### config.mk
export PLATFORM = ihp-sg13g2
export DESIGN_NAME = cpu_debug_scanner
export DESIGN_NICKNAME = d
export VERILOG_FILES = /design/src/rtl/cpu_debug_pkg.sv /design/src/rtl/word_byte_tx.sv /design/src/rtl/cpu_debug_scanner.sv
export SDC_FILE = /design/constraint.sdc
export NUM_CORES = 1
export LEC_CHECK = 0
export ABC_CLOCK_PERIOD_IN_PS = 3000
export BUFFER_PORTS_ARGS = -buffer_cell sg13g2_buf_4
export CORE_UTILIZATION = 54
export CTS_CLUSTER_SIZE = 6
export DETAILED_ROUTE_END_ITERATION = 16
export HOLD_SLACK_MARGIN = 0.03
export PLACE_DENSITY = 0.78
export SLEW_MARGIN = 0
export SYNTH_ARGS = -nofsm -noshare
export SYNTH_HDL_FRONTEND = slang
export SYNTH_SLANG_ARGS = --single-unit
### constraint.sdc
create_clock -name clk -period 3 [get_ports clk]
set_input_delay 0.15 -clock clk [delete_from_list [all_inputs] [get_ports clk]]
set_output_delay 0.15 -clock clk [all_outputs]
set_load 0.03 [all_outputs]
### src/rtl/cpu_debug_pkg.sv
// Shared types and constants for the CPU debug snapshot scanner.
package cpu_debug_pkg;

  // Frame walk order: header, PC, INST, registers, memory window.
  typedef enum logic [2:0] {
    ST_IDLE     = 3'd0,
    ST_HDR      = 3'd1,
    ST_PCW      = 3'd2,
    ST_INSTW    = 3'd3,
    ST_REG_ADDR = 3'd4,
    ST_REG_TX   = 3'd5,
    ST_MEM_ADDR = 3'd6,
    ST_MEM_TX   = 3'd7
  } state_e;

  localparam logic [7:0] FRAME_HDR      = 8'hA5;
  localparam int         BYTES_PER_WORD = 4;
  localparam int         NUM_REGS       = 32;

  // Bytes in one frame: header + PC + INST + registers + memory words.
  function automatic int frame_len(input int mem_words);
    return 1 + 2 * BYTES_PER_WORD + (NUM_REGS + mem_words) * BYTES_PER_WORD;
  endfunction

endpackage

### src/rtl/word_byte_tx.sv
// Serialises one loaded 32-bit word as 4 bytes, MSB first.
// Handshake: a byte moves on a clock edge where valid_o && ready_i; while
// valid_o is high and ready_i low, data_o and last_o are held, and valid_o
// only drops after the 4th byte has moved.
module word_byte_tx
  import cpu_debug_pkg::*;
(
  input  logic        clk,
  input  logic        rst_n,
  input  logic        load_i,
  input  logic [31:0] word_i,
  input  logic        last_i,
  input  logic        ready_i,
  output logic        valid_o,
  output logic [7:0]  data_o,
  output logic        last_o,
  output logic        done_o
);

  logic [31:0] shreg_q, shreg_d;
  logic [1:0]  cnt_q, cnt_d;
  logic        valid_q, valid_d;
  logic        lastw_q, lastw_d;
  logic        final_byte;

  assign final_byte = (cnt_q == 2'(BYTES_PER_WORD - 1));

  // Load has priority so a new word can follow the 4th byte with no gap.
  always_comb begin
    shreg_d = shreg_q;
    cnt_d   = cnt_q;
    valid_d = valid_q;
    lastw_d = lastw_q;
    if (load_i) begin
      shreg_d = word_i;
      cnt_d   = 2'd0;
      valid_d = 1'b1;
      lastw_d = last_i;
    end else if (valid_q && ready_i) begin
      shreg_d = {shreg_q[23:0], 8'h00};
      cnt_d   = cnt_q + 2'd1;
      if (final_byte) begin
        valid_d = 1'b0;
        lastw_d = 1'b0;
      end
    end
  end

  // Shift register and byte counter state.
  always_ff @(posedge clk or negedge rst_n) begin
    if (!rst_n) begin
      shreg_q <= 32'd0;
      cnt_q   <= 2'd0;
      valid_q <= 1'b0;
      lastw_q <= 1'b0;
    end else begin
      shreg_q <= shreg_d;
      cnt_q   <= cnt_d;
      valid_q <= valid_d;
      lastw_q <= lastw_d;
    end
  end

  assign valid_o = valid_q;
  assign data_o  = shreg_q[31:24];
  assign last_o  = valid_q && lastw_q && final_byte;
  assign done_o  = valid_q && ready_i && final_byte;

endmodule

### src/rtl/cpu_debug_scanner.sv
// Walks the CPU debug port on each start pulse and streams one snapshot
// frame (A5, PC, INST, R0..R31, memory window) as bytes.
// Handshake: a byte moves on a clock edge where out_valid && out_ready;
// out_data/out_last are stable while out_valid && !out_ready, and out_valid
// never drops without a transfer.
module cpu_debug_scanner
  import cpu_debug_pkg::*;
#(
  parameter int          MEM_WORDS = 8,
  parameter logic [31:0] MEM_BASE  = 32'd0
) (
  input  logic        clk,
  input  logic        resetn,
  input  logic        start,
  output logic [4:0]  rf_addr,
  output logic [31:0] mem_addr,
  input  logic [31:0] rf_data,
  input  logic [31:0] mem_data,
  input  logic [31:0] cpu_pc,
  input  logic [31:0] cpu_inst,
  output logic        out_valid,
  input  logic        out_ready,
  output logic [7:0]  out_data,
  output logic        out_last,
  output logic        busy,
  output logic [2:0]  dbg_state
);

  state_e      state_q, state_d;
  logic [4:0]  rf_idx_q, rf_idx_d;
  logic [31:0] mem_addr_q, mem_addr_d;
  logic [6:0]  mem_idx_q, mem_idx_d;
  logic [31:0] pc_q, pc_d;
  logic [31:0] inst_q, inst_d;

  logic        tx_load, tx_last_in, tx_valid, tx_last, tx_done;
  logic [31:0] tx_word;
  logic [7:0]  tx_data;

  // Next state, address walk and serialiser load control.
  always_comb begin
    state_d    = state_q;
    rf_idx_d   = rf_idx_q;
    mem_addr_d = mem_addr_q;
    mem_idx_d  = mem_idx_q;
    pc_d       = pc_q;
    inst_d     = inst_q;
    tx_load    = 1'b0;
    tx_word    = 32'd0;
    tx_last_in = 1'b0;
    case (state_q)
      ST_IDLE: if (start) begin
        pc_d    = cpu_pc;
        inst_d  = cpu_inst;
        state_d = ST_HDR;
      end
      ST_HDR: if (out_ready) begin
        tx_load = 1'b1;
        tx_word = pc_q;
        state_d = ST_PCW;
      end
      ST_PCW: if (tx_done) begin
        tx_load = 1'b1;
        tx_word = inst_q;
        state_d = ST_INSTW;
      end
      ST_INSTW: if (tx_done) state_d = ST_REG_ADDR;
      ST_REG_ADDR: begin
        tx_load = 1'b1;
        tx_word = rf_data;
        state_d = ST_REG_TX;
      end
      ST_REG_TX: if (tx_done) begin
        if (rf_idx_q == 5'(NUM_REGS - 1)) begin
          state_d = ST_MEM_ADDR;
        end else begin
          rf_idx_d = rf_idx_q + 5'd1;
          state_d  = ST_REG_ADDR;
        end
      end
      ST_MEM_ADDR: begin
        tx_load    = 1'b1;
        tx_word    = mem_data;
        tx_last_in = (mem_idx_q == 7'(MEM_WORDS - 1));
        state_d    = ST_MEM_TX;
      end
      ST_MEM_TX: if (tx_done) begin
        if (mem_idx_q == 7'(MEM_WORDS - 1)) begin
          rf_idx_d   = 5'd0;
          mem_addr_d = MEM_BASE;
          mem_idx_d  = 7'd0;
          state_d    = ST_IDLE;
        end else begin
          mem_idx_d  = mem_idx_q + 7'd1;
          mem_addr_d = mem_addr_q + 32'd4;
          state_d    = ST_MEM_ADDR;
        end
      end
      default: state_d = ST_IDLE;
    endcase
  end

  // FSM state, address counters and PC/INST snapshot.
  always_ff @(posedge clk or negedge resetn) begin
    if (!resetn) begin
      state_q    <= ST_IDLE;
      rf_idx_q   <= 5'd0;
      mem_addr_q <= MEM_BASE;
      mem_idx_q  <= 7'd0;
      pc_q       <= 32'd0;
      inst_q     <= 32'd0;
    end else begin
      state_q    <= state_d;
      rf_idx_q   <= rf_idx_d;
      mem_addr_q <= mem_addr_d;
      mem_idx_q  <= mem_idx_d;
      pc_q       <= pc_d;
      inst_q     <= inst_d;
    end
  end

  word_byte_tx u_tx (
    .clk     (clk),
    .rst_n   (resetn),
    .load_i  (tx_load),
    .word_i  (tx_word),
    .last_i  (tx_last_in),
    .ready_i (out_ready),
    .valid_o (tx_valid),
    .data_o  (tx_data),
    .last_o  (tx_last),
    .done_o  (tx_done)
  );

  // The header byte comes straight from the FSM; everything else from u_tx.
  assign out_valid = (state_q == ST_HDR) || tx_valid;
  assign out_data  = (state_q == ST_HDR) ? FRAME_HDR : tx_data;
  assign out_last  = tx_last;
  assign busy      = (state_q != ST_IDLE);
  assign rf_addr   = rf_idx_q;
  assign mem_addr  = mem_addr_q;
  assign dbg_state = state_q;

endmodule

### ihp-sg13g2_excerpts/config.mk
# Excerpt of ihp-sg13g2/config.mk
# The design's config.mk overrides what is set with ?=.
export DONT_USE_CELLS += \
sg13g2_lgcp_1 \
sg13g2_sighold \
sg13g2_slgcp_1 \
sg13g2_dfrbp_2
export IO_PLACER_V ?= Metal2
export IO_PLACER_H ?= Metal3
export MIN_ROUTING_LAYER    ?= Metal2
export MAX_ROUTING_LAYER    ?= Metal5
### ihp-sg13g2_excerpts/tech.lef
# Excerpt of ihp-sg13g2/lef/sg13g2_tech.lef
LAYER Metal2
  TYPE ROUTING ;
  DIRECTION VERTICAL ;
  PITCH 0.48 ;
  WIDTH 0.20 ;
END Metal2
LAYER Metal3
  TYPE ROUTING ;
  DIRECTION HORIZONTAL ;
  PITCH 0.42 ;
  WIDTH 0.20 ;
END Metal3
LAYER Metal4
  TYPE ROUTING ;
  DIRECTION VERTICAL ;
  PITCH 0.48 ;
  WIDTH 0.20 ;
END Metal4
LAYER Metal5
  TYPE ROUTING ;
  DIRECTION HORIZONTAL ;
  PITCH 0.42 ;
  WIDTH 0.20 ;
END Metal5
# Excerpt of ihp-sg13g2/lef/sg13g2_stdcell.lef
SITE CoreSite
  CLASS CORE ;
  SIZE 0.48 BY 3.78 ;
END CoreSite
### ihp-sg13g2_excerpts/setRC.tcl
# Excerpt of ihp-sg13g2/setRC.tcl
# kohm/um and pF/um, for estimates until the routed wires are extracted.
set_layer_rc -layer Metal2 -resistance 2.53519E-03 -capacitance 1.69121E-04
set_layer_rc -layer Metal3 -resistance 1.54329E-03 -capacitance 1.82832E-04
set_layer_rc -layer Metal4 -resistance 6.31424E-04 -capacitance 1.66454E-04
set_layer_rc -layer Metal5 -resistance 6.84051E-04 -capacitance 8.57431E-05
set_wire_rc -signal -resistance 2.07259E-03 -capacitance 1.73072E-04
set_wire_rc -clock -resistance 2.48603E-03 -capacitance 1.44812E-04
### ihp-sg13g2_excerpts/cells.lib
/* An excerpt, not the whole library; the values are those that the flow read. Cells: for some kinds
   of gate, the type with the most total area after synthesis of run 1. It also covers part of the
   worst setup path after layout of run 1. Delay tables are given for some arcs of that path, cut to
   the rows and columns near its slews and loads. Of an arc's conditions, only those that set its
   delay on the path are kept. Other cells, attributes and tables are omitted. */
/* ihp-sg13g2/lib/sg13g2_stdcell_typ_1p20V_25C.lib */
library (sg13g2_stdcell_typ_1p20V_25C) {
  delay_model : table_lookup;
  capacitive_load_unit (1,pf);
  leakage_power_unit : "1pW";
  time_unit : "1ns";
  voltage_unit : "1V";
  nom_temperature : 25;
  nom_voltage : 1.2;
  operating_conditions (sg13g2_stdcell_typ_1p20V_25C) {
    process : 1;
    temperature : 25;
    voltage : 1.2;
  }
  lu_table_template (TIMING_DELAY_7x7ds1) {
    variable_1 : input_net_transition;
    variable_2 : total_output_net_capacitance;
  }
  cell (sg13g2_a22oi_1) {
    area : 10.8486;
    cell_leakage_power : 138.865;
    pin (Y) {
      direction : "output";
      function : "!((A1*A2)+(B1*B2))";
      max_capacitance : 0.3;
    }
    pin (A1) {
      direction : "input";
      capacitance : 0.00310361;
      rise_capacitance : 0.00308057;
      fall_capacitance : 0.00312665;
    }
    pin (A2) {
      direction : "input";
      capacitance : 0.00309569;
      rise_capacitance : 0.00314706;
      fall_capacitance : 0.00304433;
    }
    pin (B1) {
      direction : "input";
      capacitance : 0.00303787;
      rise_capacitance : 0.00317505;
      fall_capacitance : 0.0029007;
    }
    pin (B2) {
      direction : "input";
      capacitance : 0.00301539;
      rise_capacitance : 0.00307879;
      fall_capacitance : 0.002952;
    }
  }
  cell (sg13g2_buf_1) {
    area : 7.2576;
    pin (X) {
      direction : "output";
      function : "A";
      max_capacitance : 0.3;
      timing () {
        related_pin : "A";
        timing_sense : positive_unate;
        timing_type : combinational;
        cell_rise (TIMING_DELAY_7x7ds1) {
          index_1 ("0.0186, 0.0966, 0.174, 0.3294, 0.6408");
          index_2 ("0.0234, 0.039, 0.0648");
          values ( \
            "0.115315, 0.158891, 0.230819", \
            "0.149228, 0.192875, 0.26469", \
            "0.170779, 0.214343, 0.286279", \
            "0.202704, 0.246186, 0.317797", \
            "0.249008, 0.292117, 0.363637" \
          );
        }
      }
    }
    pin (A) {
      direction : "input";
      capacitance : 0.00226339;
      rise_capacitance : 0.00229273;
      fall_capacitance : 0.00223405;
    }
  }
  cell (sg13g2_dfrbpq_1) {
    area : 48.9888;
    cell_leakage_power : 510.516;
    pin (Q) {
      direction : "output";
      function : "IQ";
      max_capacitance : 0.3;
      timing () {
        related_pin : "CLK";
        timing_sense : non_unate;
        timing_type : rising_edge;
        cell_rise (TIMING_DELAY_7x7ds1) {
          index_1 ("0.0186, 0.0966");
          index_2 ("0.0234, 0.039");
          values ( \
            "0.221556, 0.264872", \
            "0.259702, 0.303134" \
          );
        }
      }
    }
    pin (CLK) {
      direction : "input";
      capacitance : 0.00276968;
      rise_capacitance : 0.00296935;
      fall_capacitance : 0.00253673;
    }
    pin (D) {
      direction : "input";
      capacitance : 0.00141962;
      rise_capacitance : 0.00140953;
      fall_capacitance : 0.00142972;
    }
    pin (RESET_B) {
      direction : "input";
      capacitance : 0.00508666;
      rise_capacitance : 0.00509659;
      fall_capacitance : 0.00507838;
    }
    ff (IQ,IQN) {
      clear : "RESET_B'";
      clocked_on : "CLK";
      next_state : "D";
    }
  }
  cell (sg13g2_mux2_1) {
    area : 18.144;
    cell_leakage_power : 246.339;
    pin (X) {
      direction : "output";
      function : "(!S*A0)+(S*A1)";
      max_capacitance : 0.3;
    }
    pin (A0) {
      direction : "input";
      capacitance : 0.00278055;
      rise_capacitance : 0.00282301;
      fall_capacitance : 0.00273808;
    }
    pin (A1) {
      direction : "input";
      capacitance : 0.00288461;
      rise_capacitance : 0.0029269;
      fall_capacitance : 0.00284232;
    }
    pin (S) {
      direction : "input";
      capacitance : 0.00505031;
      rise_capacitance : 0.00509659;
      fall_capacitance : 0.00500403;
    }
  }
  cell (sg13g2_nand2_1) {
    area : 7.2576;
    cell_leakage_power : 81.2456;
    pin (Y) {
      direction : "output";
      function : "!(A*B)";
      max_capacitance : 0.3;
    }
    pin (A) {
      direction : "input";
      capacitance : 0.00288593;
      rise_capacitance : 0.00292764;
      fall_capacitance : 0.00284422;
    }
    pin (B) {
      direction : "input";
      capacitance : 0.00297812;
      rise_capacitance : 0.00309603;
      fall_capacitance : 0.0028602;
    }
  }
  cell (sg13g2_nand4_1) {
    area : 10.8864;
    pin (Y) {
      direction : "output";
      function : "!(A*B*C*D)";
      max_capacitance : 0.3;
      timing () {
        related_pin : "B";
        timing_sense : negative_unate;
        timing_type : combinational;
        cell_fall (TIMING_DELAY_7x7ds1) {
          index_1 ("0.0186, 0.0966, 0.174, 0.3294");
          index_2 ("0.001, 0.0234, 0.039");
          values ( \
            "0.0712232, 0.249198, 0.371532", \
            "0.0971045, 0.281225, 0.404159", \
            "0.115536, 0.311595, 0.435433", \
            "0.142168, 0.366828, 0.495835" \
          );
        }
      }
      timing () {
        related_pin : "D";
        timing_sense : negative_unate;
        timing_type : combinational;
        cell_fall (TIMING_DELAY_7x7ds1) {
          index_1 ("0.0966, 0.174");
          index_2 ("0.0234, 0.039");
          values ( \
            "0.289985, 0.412895", \
            "0.313436, 0.436884" \
          );
        }
      }
    }
    pin (A) {
      direction : "input";
      capacitance : 0.00287103;
      rise_capacitance : 0.00290247;
      fall_capacitance : 0.00283958;
    }
    pin (B) {
      direction : "input";
      capacitance : 0.00301034;
      rise_capacitance : 0.00310698;
      fall_capacitance : 0.00291369;
    }
    pin (C) {
      direction : "input";
      capacitance : 0.00302907;
      rise_capacitance : 0.00313842;
      fall_capacitance : 0.00291972;
    }
    pin (D) {
      direction : "input";
      capacitance : 0.00299934;
      rise_capacitance : 0.00312127;
      fall_capacitance : 0.00287742;
    }
  }
  cell (sg13g2_nor2_1) {
    area : 7.2576;
    pin (Y) {
      direction : "output";
      function : "!(A+B)";
      max_capacitance : 0.3;
      timing () {
        related_pin : "A";
        timing_sense : negative_unate;
        timing_type : combinational;
        cell_rise (TIMING_DELAY_7x7ds1) {
          index_1 ("0.174, 0.3294");
          index_2 ("0.001, 0.0234, 0.039, 0.0648");
          values ( \
            "0.078468, 0.231196, 0.322426, 0.471306", \
            "0.0942048, 0.278964, 0.376611, 0.528871" \
          );
        }
      }
    }
    pin (A) {
      direction : "input";
      capacitance : 0.00304068;
      rise_capacitance : 0.00301218;
      fall_capacitance : 0.00306918;
    }
    pin (B) {
      direction : "input";
      capacitance : 0.00291906;
      rise_capacitance : 0.00299277;
      fall_capacitance : 0.00284534;
    }
  }
  cell (sg13g2_nor2_2) {
    area : 10.8864;
    pin (Y) {
      direction : "output";
      function : "!(A+B)";
      max_capacitance : 0.3;
      timing () {
        related_pin : "B";
        timing_sense : negative_unate;
        timing_type : combinational;
        cell_rise (TIMING_DELAY_7x7ds1) {
          index_1 ("0.0186, 0.0966");
          index_2 ("0.001, 0.0234");
          values ( \
            "0.0310609, 0.0993172", \
            "0.0515849, 0.133242" \
          );
        }
      }
    }
    pin (A) {
      direction : "input";
      capacitance : 0.00580332;
      rise_capacitance : 0.0057576;
      fall_capacitance : 0.00584904;
    }
    pin (B) {
      direction : "input";
      capacitance : 0.00560432;
      rise_capacitance : 0.00575112;
      fall_capacitance : 0.00545751;
    }
  }
  cell (sg13g2_xor2_1) {
    area : 14.5152;
    pin (X) {
      direction : "output";
      function : "(A^B)";
      max_capacitance : 0.3;
      timing () {
        related_pin : "B";
        timing_sense : positive_unate;
        timing_type : combinational;
        when : "!A";
        cell_fall (TIMING_DELAY_7x7ds1) {
          index_1 ("0.0966, 0.174, 0.3294");
          index_2 ("0.001, 0.0234");
          values ( \
            "0.112178, 0.174534", \
            "0.133433, 0.197358", \
            "0.163567, 0.230612" \
          );
        }
      }
    }
    pin (A) {
      direction : "input";
      capacitance : 0.00574527;
      rise_capacitance : 0.00581365;
      fall_capacitance : 0.00567688;
    }
    pin (B) {
      direction : "input";
      capacitance : 0.00513561;
      rise_capacitance : 0.00521677;
      fall_capacitance : 0.00505445;
    }
  }
}
======== Cells and area after synthesis of run 1, for the excerpt's cell types ========
instances and area
  cell              number  area of all instances (um^2)
  dfrbpq_1          145     7,103.4
  mux2_1            97      1,760.0
  a22oi_1           60      650.9
  nand2_1           68      493.5
  xor2_1            18      261.3
  nand4_1           22      239.5
  nor2_1            29      210.5
  buf_1             18      130.6
  nor2_2            5       54.4
  other types (25)  200     2,131.9
  total             662     13,036.0

======== Cell delays on the worst setup path of the routed design of run 1 ========
Extracted parasitics: loads include the wires, and delays are computed at the effective capacitance, not at the whole load.
launch
  path kind ............................... reg2reg
  clock arrival at the launching flip-flop .. 0.3616 ns
arcs
  cell      pins      edges         wire delay to the input (ns)  input slew (ns)  load capacitance (pF)  arc delay (ns)  arrival at the output (ns)
  dfrbpq_1  CLK -> Q  rise -> rise  0.0000                        0.0249           0.0296                 0.2417          0.6032
  nand4_1   D -> Y    rise -> fall  0.0001                        0.1256           0.0241                 0.3039          0.9073
  nor2_1    A -> Y    fall -> rise  0.0004                        0.2881           0.0359                 0.3430          1.2506
  buf_1     A -> X    rise -> rise  0.0004                        0.3224           0.0398                 0.2465          1.4975
  buf_1     A -> X    rise -> rise  0.0006                        0.1684           0.0302                 0.1881          1.6862
  nand4_1   B -> Y    rise -> fall  0.0003                        0.1294           0.0077                 0.1617          1.8481
  xor2_1    B -> X    fall -> fall  0.0001                        0.1262           0.0075                 0.1386          1.9868
  nor2_2    B -> Y    fall -> rise  0.0001                        0.0779           0.0028                 0.0528          2.0397
end of the path
  arrival time ............................ 2.0397 ns
  required time ........................... 3.2432 ns
  slack ................................... 1.2034 ns

==> metrics.md, run 1 <==
| Metric | Value |
|---|---|
| Max Clock Skew | a little over 6 ps |
| Min-Delay Endpoint | u_tx.shreg_q[26]$_DFFE_PN0P_ |
| PwrDens | slightly below 400 mW/mm^2 |
| Clock transition at the registers of the reported paths | ~30 ps |
| Least-Margin Pin Slew | ~450 ps |
| Hold slack | ~93 ps |
| Via count | between 6000 and 7000 |
| Yosys warnings | 1 |
| CTS max path bufs | 3 |
| Critical-path cell list | nand4_1 -> nor2_1 -> buf_1 -> buf_1 -> nand4_1 -> xor2_1 -> nor2_2 |
| Vias per inst | ~6.3 |
| Hold Path Class | input port to register |
| Sink Count | 145 |
| Status | complete, but fails checks |
| Drt total wl | between 30000 and 40000 um |
| Routed wire length per instance | ~31 um |
| Mean Syn Cell Area | between 15 and 20 um^2 |
| Share of layout cells above drive strength 1 | 24.2% |
| Post-synthesis cell type with the largest combined area | dfrbpq_1 |
| Final net count | roughly 1100 |
| Synth top area share | 54.5% |
| Number of cell rows | 40 |
| # setup viols final | 0 |
| N_taps | 0 |
| Final std cell area, no fill | about 0.018 mm^2 |
| N_diodes | 0 |
| Setup WS post-layout | ~1200 ps |
| Die width | 190 um |
| RSZ-0062 raised after global routing | false |
| Kind of critical path | register to register |
| Total power | ~7.0 mW |
| Crit path required time | ~3200 ps |
| Crit path max fanout | 8 |
| Static leakage | 521 nW |
| Slowest cell on crit path | nor2_1 |
| R2r endpoint | mem_addr[19]$_DFFE_PN0P_ |
| Pin count of the biggest net entering global routing | 17 |
| IR drop worst, VDD | 8.44 mV |
| Placed Area | 0.0156 mm^2 |
| CTS resizes | 0 |
| Starting Density | between 50% and 60% |
| Crit-path max cell delay | 340 ps |
| Setup WS pre-CTS | roughly 1200 ps |
| Final Instance Count excl. Fillers | 995 |
| Slew HR | 82.0% |
| Post-Route Utilization | between 70% and 80% |
| Failing checks | fanout limit |
| Post-Route Setup TNS | 0 ps |
| Gr ovfl total | 0 |
| WP data arrival | a little over 2000 ps |
| Setup Fix Bufs, Post-CTS | 0 |
| Max_cap viols | 0 |
| Worst setup EP type | register |
| Clock Root Buffer | buf_8 |
| GP Congestion | 0.597 |
| Register bit count reported by yosys | about 150 |
| Final hold vios | 0 |
| Antenna violations before repair | 0 |
| Port-buffer cells | 180 |
| Sequential-to-total area share from yosys stat | 54.5% |
| Min Tclk post-route | ~1800 ps |
| Die area | ~0.036 mm^2 |
| Post-DP HPWL | between 20000 and 25000 um |
| Synth Instances | around 660 |
| Post-Syn Area | ~0.013 mm^2 |
| Die Ht | about 190 um |
| Worst-skew pair later-pin latency | approximately 370 ps |
| Syn-to-layout area delta | 39.8% |
| TritonCTS clock tree | built |
| Detail Route Antenna Nets | 0 |
| Slew Viols, Final | 0 |
| Reg2Reg Depth | 7 |
| Flop2flop setup slack | 1200 ps |
| Hold Path Depth | 4 |
| Max-fanout violation count | 1 |
| Family with the most delay on the worst path | simple AND/OR/NAND/NOR gates |
| Synth top area cells | dfrbpq_1 54%, mux2_1 14%, a22oi_1 5.0%, nand2_1 3.8%, nand3_1 3.6% |
| Fmax | approximately 0.56 GHz |
| Fill cell count | 838 |
| Io pins | between 150 and 200 |
| Critical Path Start Type | register |
| Netlist cell types | 34 |
| Vias in the first global route | 6598 |
| Router iterations before antenna repair | 5 |
| DRC Markers | 0 |
| Post-synth top flop | dfrbpq_1 |
| Core area | ~0.023 mm^2 |
| First-pass GRT wire length | 47600 um |
| Worst hold path startpoint | mem_data[26] |
| H-Tree Depth | 5 |
| Tcrit/Tclk final | between 50% and 60% |
| Worst r2r src | u_tx.cnt_q[0]$_DFFE_PN0P_ |
| DRT iter0 DRCs | between 300 and 400 |
| Cts hold-fix bufs | 65 |
| Post-Place Cells | slightly below 900 |
| Cts bufs inserted | 49 |
| Buf/Inv on CP | 2 |
| Gr usage total | a little under an eighth |
registers in the layout, indices dropped and copies added, names as in the netlist:
name          count
dbg_state         3
rf_addr           5
mem_idx_q         7
inst_q           32
u_tx.lastw_q      1
pc_q             32
u_tx.shreg_q     32
mem_addr         30
u_tx.valid_o      1
u_tx.cnt_q        2
cells in the final DEF (no fill, tap or decap), drive strengths merged, types with 22 or more instances in the layout:
cell type / Yosys / routed
buf: 54 / 306
dfrbpq: 145 / 145
mux2: 97 / 97
nand2: 68 / 68
dlygate4sd3: 0 / 65
a22oi: 60 / 60
nand3: 52 / 52
nor2: 34 / 34
o21ai: 25 / 25
inv: 9 / 24
nand4: 22 / 22
power breakdown:
group	internal (mW)	switching [mW]	total, mW
Sequential	3.49	0.275	3.77
Combinational	0.537	0.427	0.964
Clock	1.59	0.699	2.29
routing by layer:
metal   global-route usage, %  routed length (um)
Metal3                   17.3               13400
Metal4                  0.332                1150
Metal2                   29.4               16700
Metal5                      0                   0
synth_stat cells, drive strengths merged, types with 2 or more instances:
master and count:
or2 2, buf 54, nand4 22, and2 17, a21oi 8, mux2 97, and3 3, inv 9
dfrbpq 145, a21o 2, nor3 8, xnor2 9, nor2 34, nand2b 7, nor2b 5, a22oi 60
xor2 18, o21ai 25, nand3 52, nand3b 4, nor4 5, and4 5, nand2 68
cells by family after synthesis:
kind of cell	after synthesis	synth area share (%)
buf+inv	63	5.23
compound gates	95	7.53
simple gates	234	16.2
xor+xnor	27	3.01
flops	145	54.5
mux	97	13.5
other cells	1	0.0557
worst min-delay path, cell delays in order:
cell and delay, ps:
buf_4 60, mux2_1 90, a22oi_1 50, nand3_1 40
worst max path at each step:
stage,from,to,cells after the start
floorplan,mem_addr[2]$_DFFE_PN0P_,mem_addr[22]$_DFFE_PN0P_,8
global placement,u_tx.cnt_q[0]$_DFFE_PN0P_,mem_addr[19]$_DFFE_PN0P_,7
detailed placement,u_tx.cnt_q[0]$_DFFE_PN0P_,mem_addr[19]$_DFFE_PN0P_,7
CTS,u_tx.cnt_q[0]$_DFFE_PN0P_,mem_addr[19]$_DFFE_PN0P_,7
global route,u_tx.valid_o$_DFFE_PN0P_,mem_addr[19]$_DFFE_PN0P_,7
finish,u_tx.cnt_q[0]$_DFFE_PN0P_,mem_addr[19]$_DFFE_PN0P_,7
final cells by class:
class | instances | area, um^2 | area share, %
Sequential cell | 145 | 7100 | 39.0
Multi-Input combinational cell | 453 | 5250 | 28.8
Timing Repair Buffer | 322 | 4230 | 23.2
Clock buffer | 49 | 1500 | 8.25
Clock inverter | 15 | 81.6 | 0.448
Inverter | 9 | 49.0 | 0.269
Tie cell | 2 | 14.5 | 0.0796
No activity file was read; power rests on OpenSTA's default activity.
==> run 2: changes to the inputs <==
--- a/config.mk
+++ b/config.mk
@@ -5,13 +5,13 @@
 export SDC_FILE = /design/constraint.sdc
 export NUM_CORES = 1
 export LEC_CHECK = 0
-export ABC_CLOCK_PERIOD_IN_PS = 3000
+export ABC_CLOCK_PERIOD_IN_PS = 1510
 export BUFFER_PORTS_ARGS = -buffer_cell sg13g2_buf_4
-export CORE_UTILIZATION = 54
+export CORE_UTILIZATION = 49
 export CTS_CLUSTER_SIZE = 6
 export DETAILED_ROUTE_END_ITERATION = 16
 export HOLD_SLACK_MARGIN = 0.03
-export PLACE_DENSITY = 0.78
+export PLACE_DENSITY = 0.75
 export SLEW_MARGIN = 0
 export SYNTH_ARGS = -nofsm -noshare
 export SYNTH_HDL_FRONTEND = slang
==> constraint.sdc (replaced) <==
create_clock -name clk -period 1.51 [get_ports clk]
set_input_delay 0.0755 -clock clk [delete_from_list [all_inputs] [get_ports clk]]
set_output_delay 0.0755 -clock clk [all_outputs]
set_load 0.03 [all_outputs]
==> run 2 against run 1 <==
The run still ends with fanout limit unresolved. Flip-flop and latch count is the same. First-iteration DRC count grew 25%. Critical path depth shrank 1. Sequential power grew 99%. Combinational power grew 110%. Global-route usage is essentially flat. Clock skew grew 5.3 ps. Via count grew 5.0%. Non-clock buffer count grew 54. Critical endpoint is now out_data[0].
==> metrics.md, run 2 (same netlist as run 1, synthesis figures left out) <==
| Metric | Value |
|---|---|
| Max Clock Skew | 11.4 ps (+5.30 ps) |
| CP startpoint | dbg_state[2]$_DFFE_PN0P_ |
| DRT iter0 DRCs | 445 (+25%) |
| DRC Markers | 0 (unchanged) |
| Worst r2r src | mem_addr[5]$_DFFE_PN0P_ |
| Crit path required time | 1430 ps (-1810 ps) |
| Clock Root Buffer | buf_8 |
| Final net count | 1168 (+4.8%) |
| Crit path max fanout | 7 (-1) |
| Hold Path Class | input port to register |
| Fill cell count | 1025 (+22%) |
| Slew HR | 88.3% (+6.3 points) |
| Max-fanout violation count | 1 (unchanged) |
| Slowest cell on crit path | dfrbpq_1 |
| Min Tclk post-route | 1420 ps |
| Least-Margin Pin Slew | 293 ps (-158 ps) |
| Post-DP HPWL | 23800 um (+4.7%) |
| N_diodes | 0 (unchanged) |
| Worst-skew pair later-pin latency | 370 ps (about the same) |
| Syn-to-layout area delta | 45.3% |
| Number of cell rows | 42 (+5.0%) |
| IR drop worst, VDD | 11.2 mV (+33%) |
| Cts bufs inserted | 49 (unchanged) |
| PwrDens | 746 mW/mm^2 (+94%) |
| Router iterations before antenna repair | 4 (-1) |
| Critical Path Start Type | register |
| Die Ht | 198 um (+4.1%) |
| Vias per inst | 6.31 (-0.44%) |
| Critical-path cell list | buf_1 -> nor2_1 -> nand2_2 -> buf_2 -> nand2b_1 -> buf_4 |
| Pin count of the biggest net entering global routing | 17 (unchanged) |
| Drt total wl | 33700 um (+7.6%) |
| Vias in the first global route | 6837 (+3.6%) |
| Gr ovfl total | 0 (unchanged) |
| First-pass GRT wire length | 50900 um (+7.1%) |
| Post-Route Utilization | 73.3% (-4.4 points) |
| Tcrit/Tclk final | a little over nine tenths |
| Commonest cells after routing, fill and taps aside | 183 x buf_4, 144 x dfrbpq_1, 97 x mux2_1 |
| GP Congestion | 0.597 (about the same) |
| Gr usage total | 11.4% (-0.023 points) |
| Io pins | 183 (unchanged) |
| Hold slack | 41.0 ps (-51.7 ps) |
| Antenna violations before repair | 0 (unchanged) |
| Clock transition at the registers of the reported paths | 30 ps (about the same) |
| N_taps | 0 (unchanged) |
| TritonCTS clock tree | built |
| Share of layout cells above drive strength 1 | 24.2% (about the same) |
| Commonest non-fill, non-tap cell in the layout | buf_4 |
| # setup viols final | 0 (unchanged) |
| Family with the most delay on the worst path | buffers and inverters |
| Routed wire length per instance | 32.1 um (+2.1%) |
| Static leakage | 632 nW (+21%) |
| Via count | 6622 (+5.0%) |
| Die area | 0.0393 mm^2 (+8.3%) |
| Final std cell area, no fill | 0.0189 mm^2 (+3.9%) |
| Flop2flop setup slack | 100 ps (-1100 ps) |
| Critical Path End | out_data[0] |
| Worst setup EP type | primary output |
| Crit. path cell count | 6 (-1) |
| H-Tree Depth | 5 (unchanged) |
| Final hold vios | 0 (unchanged) |
| Placed Area | 0.0158 mm^2 (+1.1%) |
| Starting Density | 50.5% (-5.1 points) |
| Slew Viols, Final | 0 (unchanged) |
| Max_cap viols | 0 (unchanged) |
| Fmax | around 0.7 GHz |
| WP data arrival | 1340 ps (-700 ps) |
| R2r endpoint | mem_addr[17]$_DFFE_PN0P_ |
| CTS max path bufs | 3 (unchanged) |
| Buf/Inv on CP | 3 (+1) |
| Largest regs | inst_q x32, pc_q x32, u_tx.shreg_q x32 |
| Worst hold path startpoint | mem_data[2] |
| Crit-path max cell delay | 220 ps (-120 ps) |
| Status | complete, but fails checks |
| Detail Route Antenna Nets | 0 (unchanged) |
| Reg2Reg Depth | 8 (+1) |
| Core area | 0.0258 mm^2 (+10%) |
| Failing checks | fanout limit |
| Die width | 198 um (+4.1%) |
| Kind of critical path | register to primary output |
| Sink Count | 145 (unchanged) |
| Port-buffer cells | 180 (unchanged) |
[run 2: cell count changes in the layout (fill, tap and decap cells not counted)]
cell,previous run,this run
buf_1,76,91
buf_2,1,7
buf_4,180,183
buf_8,33,34
dfrbpq_1,145,144
dfrbpq_2,0,1
dlygate4sd3_1,65,94
nand2_1,68,67
nand2_2,0,1
or2_1,2,1
or2_2,0,1
[run 2: area by class of cell]
type                    count  area [um^2]  share of cell area [%]
inverters                   9         49.0                   0.259
clock buffers              49         1500                    7.94
multi-input cells         453         5250                    27.7
clock inverters            15         81.6                   0.431
flip-flops and latches    145         7110                    37.5
tie cells                   2         14.5                  0.0766
repair buffers            376         4940                    26.1
[run 2: through the flow]
| stage | TNS, ps | total power, mW | cells | setup WS (ps) |
|---|---|---|---|---|
| after floorplan | 0 | 8.60 | 663 | 182 |
| after global placement | 0 | 9.25 | 885 | 182 |
| after detailed placement | 0 | 9.33 | 885 | 90.4 |
| after CTS | 0 | 14.0 | 1043 | 33.5 |
| after global routing | -101 | 14.6 | 1049 | -20.3 |
| final | 0 | 14.1 | 1049 | 92.4 |
[run 2: how the worst min path moves through the flow]
stage,end,slack (ps),cells after the start
after global placement,pc_q[31]$_DFFE_PN0P_,270,2
after floorplan,dbg_state[0]$_DFFE_PN0P_,170,0
after CTS,u_tx.shreg_q[6]$_DFFE_PN0P_,30,4
after global routing,u_tx.shreg_q[2]$_DFFE_PN0P_,30,4
after detailed placement,pc_q[13]$_DFFE_PN0P_,270,2
final,u_tx.shreg_q[2]$_DFFE_PN0P_,40,4
[run 2: power by group]
| group | internal (mW) | switching [mW] |
|---|---|---|
| clock | 3.17 | 1.41 |
| combinational | 1.15 | 0.901 |
| sequential | 6.94 | 0.569 |
[run 2: timing repair]
| item | in CTS | in global routing |
|---|---|---|
| gates cloned | 0 | 0 |
| hold endpoints to repair | 81 | 0 |
| setup buffers | 0 | 6 |
| pin swaps | 0 | 5 |
| endpoints found under the setup margin | 6 | 27 |
| hold buffers | 94 | 0 |
| gates resized for setup | 2 | 5 |
[run 2: worst min-delay path: stages]
cell and delay (ps):
buf_4 60, mux2_1 90, a22oi_1 60, nand3_1 50
[run 2: per-layer routing]
| layer | up-vias | GRT usage, % | wire (um) |
|---|---|---|---|
| Metal5 | - | 0 | 0 |
| Metal4 | 0 | 0.699 | 1560 |
| Metal3 | 226 | 17.0 | 14200 |
| Metal2 | 3143 | 29.4 | 17900 |
| Metal1 | 3253 | - | - |
==> run 3: changes to the inputs <==
--- a/config.mk
+++ b/config.mk
@@ -5,14 +5,13 @@
 export SDC_FILE = /design/constraint.sdc
 export NUM_CORES = 1
 export LEC_CHECK = 0
-export ABC_CLOCK_PERIOD_IN_PS = 1510
+export ABC_CLOCK_PERIOD_IN_PS = 1210
 export BUFFER_PORTS_ARGS = -buffer_cell sg13g2_buf_4
 export CORE_UTILIZATION = 49
 export CTS_CLUSTER_SIZE = 6
 export DETAILED_ROUTE_END_ITERATION = 16
 export HOLD_SLACK_MARGIN = 0.03
 export PLACE_DENSITY = 0.75
-export SLEW_MARGIN = 0
 export SYNTH_ARGS = -nofsm -noshare
 export SYNTH_HDL_FRONTEND = slang
 export SYNTH_SLANG_ARGS = --single-unit
==> constraint.sdc (replaced) <==
create_clock -name clk -period 1.21 [get_ports clk]
set_input_delay 0.0605 -clock clk [delete_from_list [all_inputs] [get_ports clk]]
set_output_delay 0.0605 -clock clk [all_outputs]
set_load 0.03 [all_outputs]
==> run 3 against run 2 <==
The run ends with fanout limit, setup timing unresolved. Sequential share of layout area decreased by 2.5 points. Via count grew 12%. Setup slack worse by 170 ps. Sequential power up 25%. Cell area rose by 7.9%. Hold slack improved by 6.9 ps. Final cell count grew 9.8%. Critical path depth increased by 2. Critical endpoint is now u_tx.shreg_q[20]$_DFFE_PN0P_. Largest power group unchanged.
==> metrics.md, run 3 (same netlist as run 1, synthesis figures left out) <==
| Metric | Value |
|---|---|
| Least-Margin Pin Slew | 280 ps (-12.5 ps) |
| Starting Density | 50.5% (unchanged) |
| Io pins | 183 (unchanged) |
| Via count | 7442 (+12%) |
| Commonest non-fill, non-tap cell in the layout | buf_4 |
| WP data arrival | 1510 ps (+170 ps) |
| Die area | 0.0393 mm^2 (unchanged) |
| Post-DP HPWL | 24400 um (+2.5%) |
| Antenna violations before repair | 0 (unchanged) |
| Crit-path max cell delay | 200 ps (-20 ps) |
| Worst-skew pair later-pin latency | 370 ps (about the same) |
| Largest regs | inst_q x32, pc_q x32, u_tx.shreg_q x32 |
| Number of cell rows | 42 (unchanged) |
| Slowest cell on crit path | dfrbpq_2 |
| Share of layout cells above drive strength 1 | 30.6% (+6.4 points) |
| Family with the most delay on the worst path | simple AND/OR/NAND/NOR gates |
| Max Clock Skew | 8.61 ps (-2.84 ps) |
| Fill cell count | 851 (-17%) |
| Metal4 wire len | 3290 um (+110%) |
| WL Metal3 | 15000 um (+5.2%) |
| IR drop worst, VDD | 14.2 mV (+27%) |
| Gr ovfl total | 0 (unchanged) |
| Commonest cells after routing, fill and taps aside | 184 x buf_4, 124 x buf_1, 120 x dfrbpq_1 |
| Buf/Inv on CP | 3 (unchanged) |
| Port-buffer cells | 180 (unchanged) |
| # setup viols final | 30 (+30) |
| Hold Path Class | input port to register |
| Slew Viols, Final | 0 (unchanged) |
| Static leakage | 588 nW (-7.0%) |
| Kind of critical path | register to register |
| PwrDens | 898 mW/mm^2 (+20%) |
| Flop2flop setup slack | -80 ps (-180 ps) |
| N_diodes | 0 (unchanged) |
| Setup WS post-layout | -75.4 ps (-168 ps) |
| Register area | 0.00715 mm^2 (+0.61%) |
| Total power | 18.4 mW (+30%) |
| Final Instance Count excl. Fillers | 1152 (+9.8%) |
| Final net count | 1271 (+8.8%) |
| Drt total wl | 39400 um (+17%) |
| Slew HR | 88.8% (+0.50 points) |
| Post-Place Cells | 942 (+6.4%) |
| Syn-to-layout area delta | 56.8% |
| Hold slack | 47.9 ps (+6.89 ps) |
| CTS max path bufs | 3 (unchanged) |
| Worst setup EP type | register |
| Die Ht | 198 um (unchanged) |
| Setup WS pre-CTS | -81.0 ps (-171 ps) |
| Fmax | 0.778 GHz |
| Final hold vios | 0 (unchanged) |
| Tcrit/Tclk final | 106% |
| Status | complete, but fails checks |
| Min Tclk post-route | around 1300 ps |
| H-Tree Depth | 5 (unchanged) |
| Crit path max fanout | 7 (unchanged) |
| Pin count of the biggest net entering global routing | 17 (unchanged) |
| Clock transition at the registers of the reported paths | 30 ps (about the same) |
| Cts bufs inserted | 49 (unchanged) |
| Area of the multi-input gates | 0.00533 mm^2 (+1.5%) |
| RSZ-0062 raised after global routing | true |
| Sink Count | 145 (unchanged) |
| GP Congestion | 0.610 (+2.1%) |
| Crit path required time | 1430 ps (about the same) |
| Max-fanout violation count | 1 (unchanged) |
| Vias per inst | 6.46 (+2.3%) |
| Critical-path cell list | buf_1 -> or2_1 -> nor2_2 -> nor3_2 -> buf_8 -> buf_2 -> a22oi_1 -> nand3_1 |
| Router iterations before antenna repair | 5 (+1) |
| Clock Root Buffer | buf_8 |
| Routed wire length per instance | 34.2 um (+6.6%) |
| Metal2 wire length | 21100 um (+18%) |
| Failing checks | fanout limit, setup timing |
| Critical Path Start Type | register |
| Max_cap viols | 0 (unchanged) |
| N_taps | 0 (unchanged) |
| Detail Route Antenna Nets | 0 (unchanged) |
| DRT iter0 DRCs | 628 (+41%) |
| Die width | 198 um (unchanged) |
| Core area | 0.0258 mm^2 (unchanged) |
| Gr usage total | 12.4% (+0.95 points) |
| DRC Markers | 0 (unchanged) |
| TritonCTS clock tree | built |
| Vias in the first global route | 7234 (+5.8%) |
| First-pass GRT wire length | 54900 um (+7.8%) |
| Post-Route Setup TNS | -671 ps (-671 ps) |
run 3: path summary, 6_finish.rpt:
check,start,cells past startpoint,end
max in group asynchronous,resetn,4,pc_q[23]$_DFFE_PN0P_
setup reg to reg,dbg_state[1]$_DFFE_PN0P_,8,u_tx.shreg_q[20]$_DFFE_PN0P_
hold / removal,mem_data[25],4,u_tx.shreg_q[25]$_DFFE_PN0P_
min in group asynchronous,resetn,3,u_tx.shreg_q[22]$_DFFE_PN0P_
setup / recovery,dbg_state[1]$_DFFE_PN0P_,8,u_tx.shreg_q[20]$_DFFE_PN0P_
hold reg to reg,inst_q[25]$_DFFE_PN0P_,2,u_tx.shreg_q[25]$_DFFE_PN0P_
run 3: routing by layer:
| layer | GRT usage, % | share of wire (%) | up-vias |
|---|---|---|---|
| Metal4 | 1.02 | 8.3 | 13 |
| Metal1 | - | - | 3450 |
| Metal2 | 33.4 | 54 | 3550 |
| Metal3 | 17.0 | 38 | 429 |
| Metal5 | 0 | 0.12 | - |
run 3: cell type report:
class                      instances  area share [%]
inverter                           9           0.240
timing repair buffer             479            30.9
clock buffer                      49            7.36
multi-input combinational        453            26.1
clock inverter                    15           0.399
sequential                       145            35.0
tie                                2          0.0710
run 3: timing repair:
item,in CTS,in global routing
gates cloned,0,0
endpoints found under the setup margin,69,123
pin swaps,11,49
hold buffers,108,0
setup buffers,10,28
hold endpoints to repair,89,0
resized for setup,28,67
run 3: worst min-delay path: stages:
cell     delay [ps]
buf_4            70
mux2_1          100
a22oi_1          80
nand3_1          50
run 3: power breakdown:
| group | internal, mW | total (mW) | switching, mW |
|---|---|---|---|
| Sequential | 8.68 | 9.39 | 0.705 |
| Combinational | 1.78 | 3.18 | 1.40 |
| Clock | 3.95 | 5.79 | 1.84 |
| Total | 14.4 | 18.4 | 3.95 |
run 3: stage by stage:
step / utilization, % / cell area, um^2
4_1_cts: 77.0 / 19900
6_report: 79.2 / 20400
3_3_place_gp: 63.2 / 16300
2_1_floorplan: - / 13100
5_1_grt: 79.2 / 20400
3_5_place_dp: 63.2 / 16300
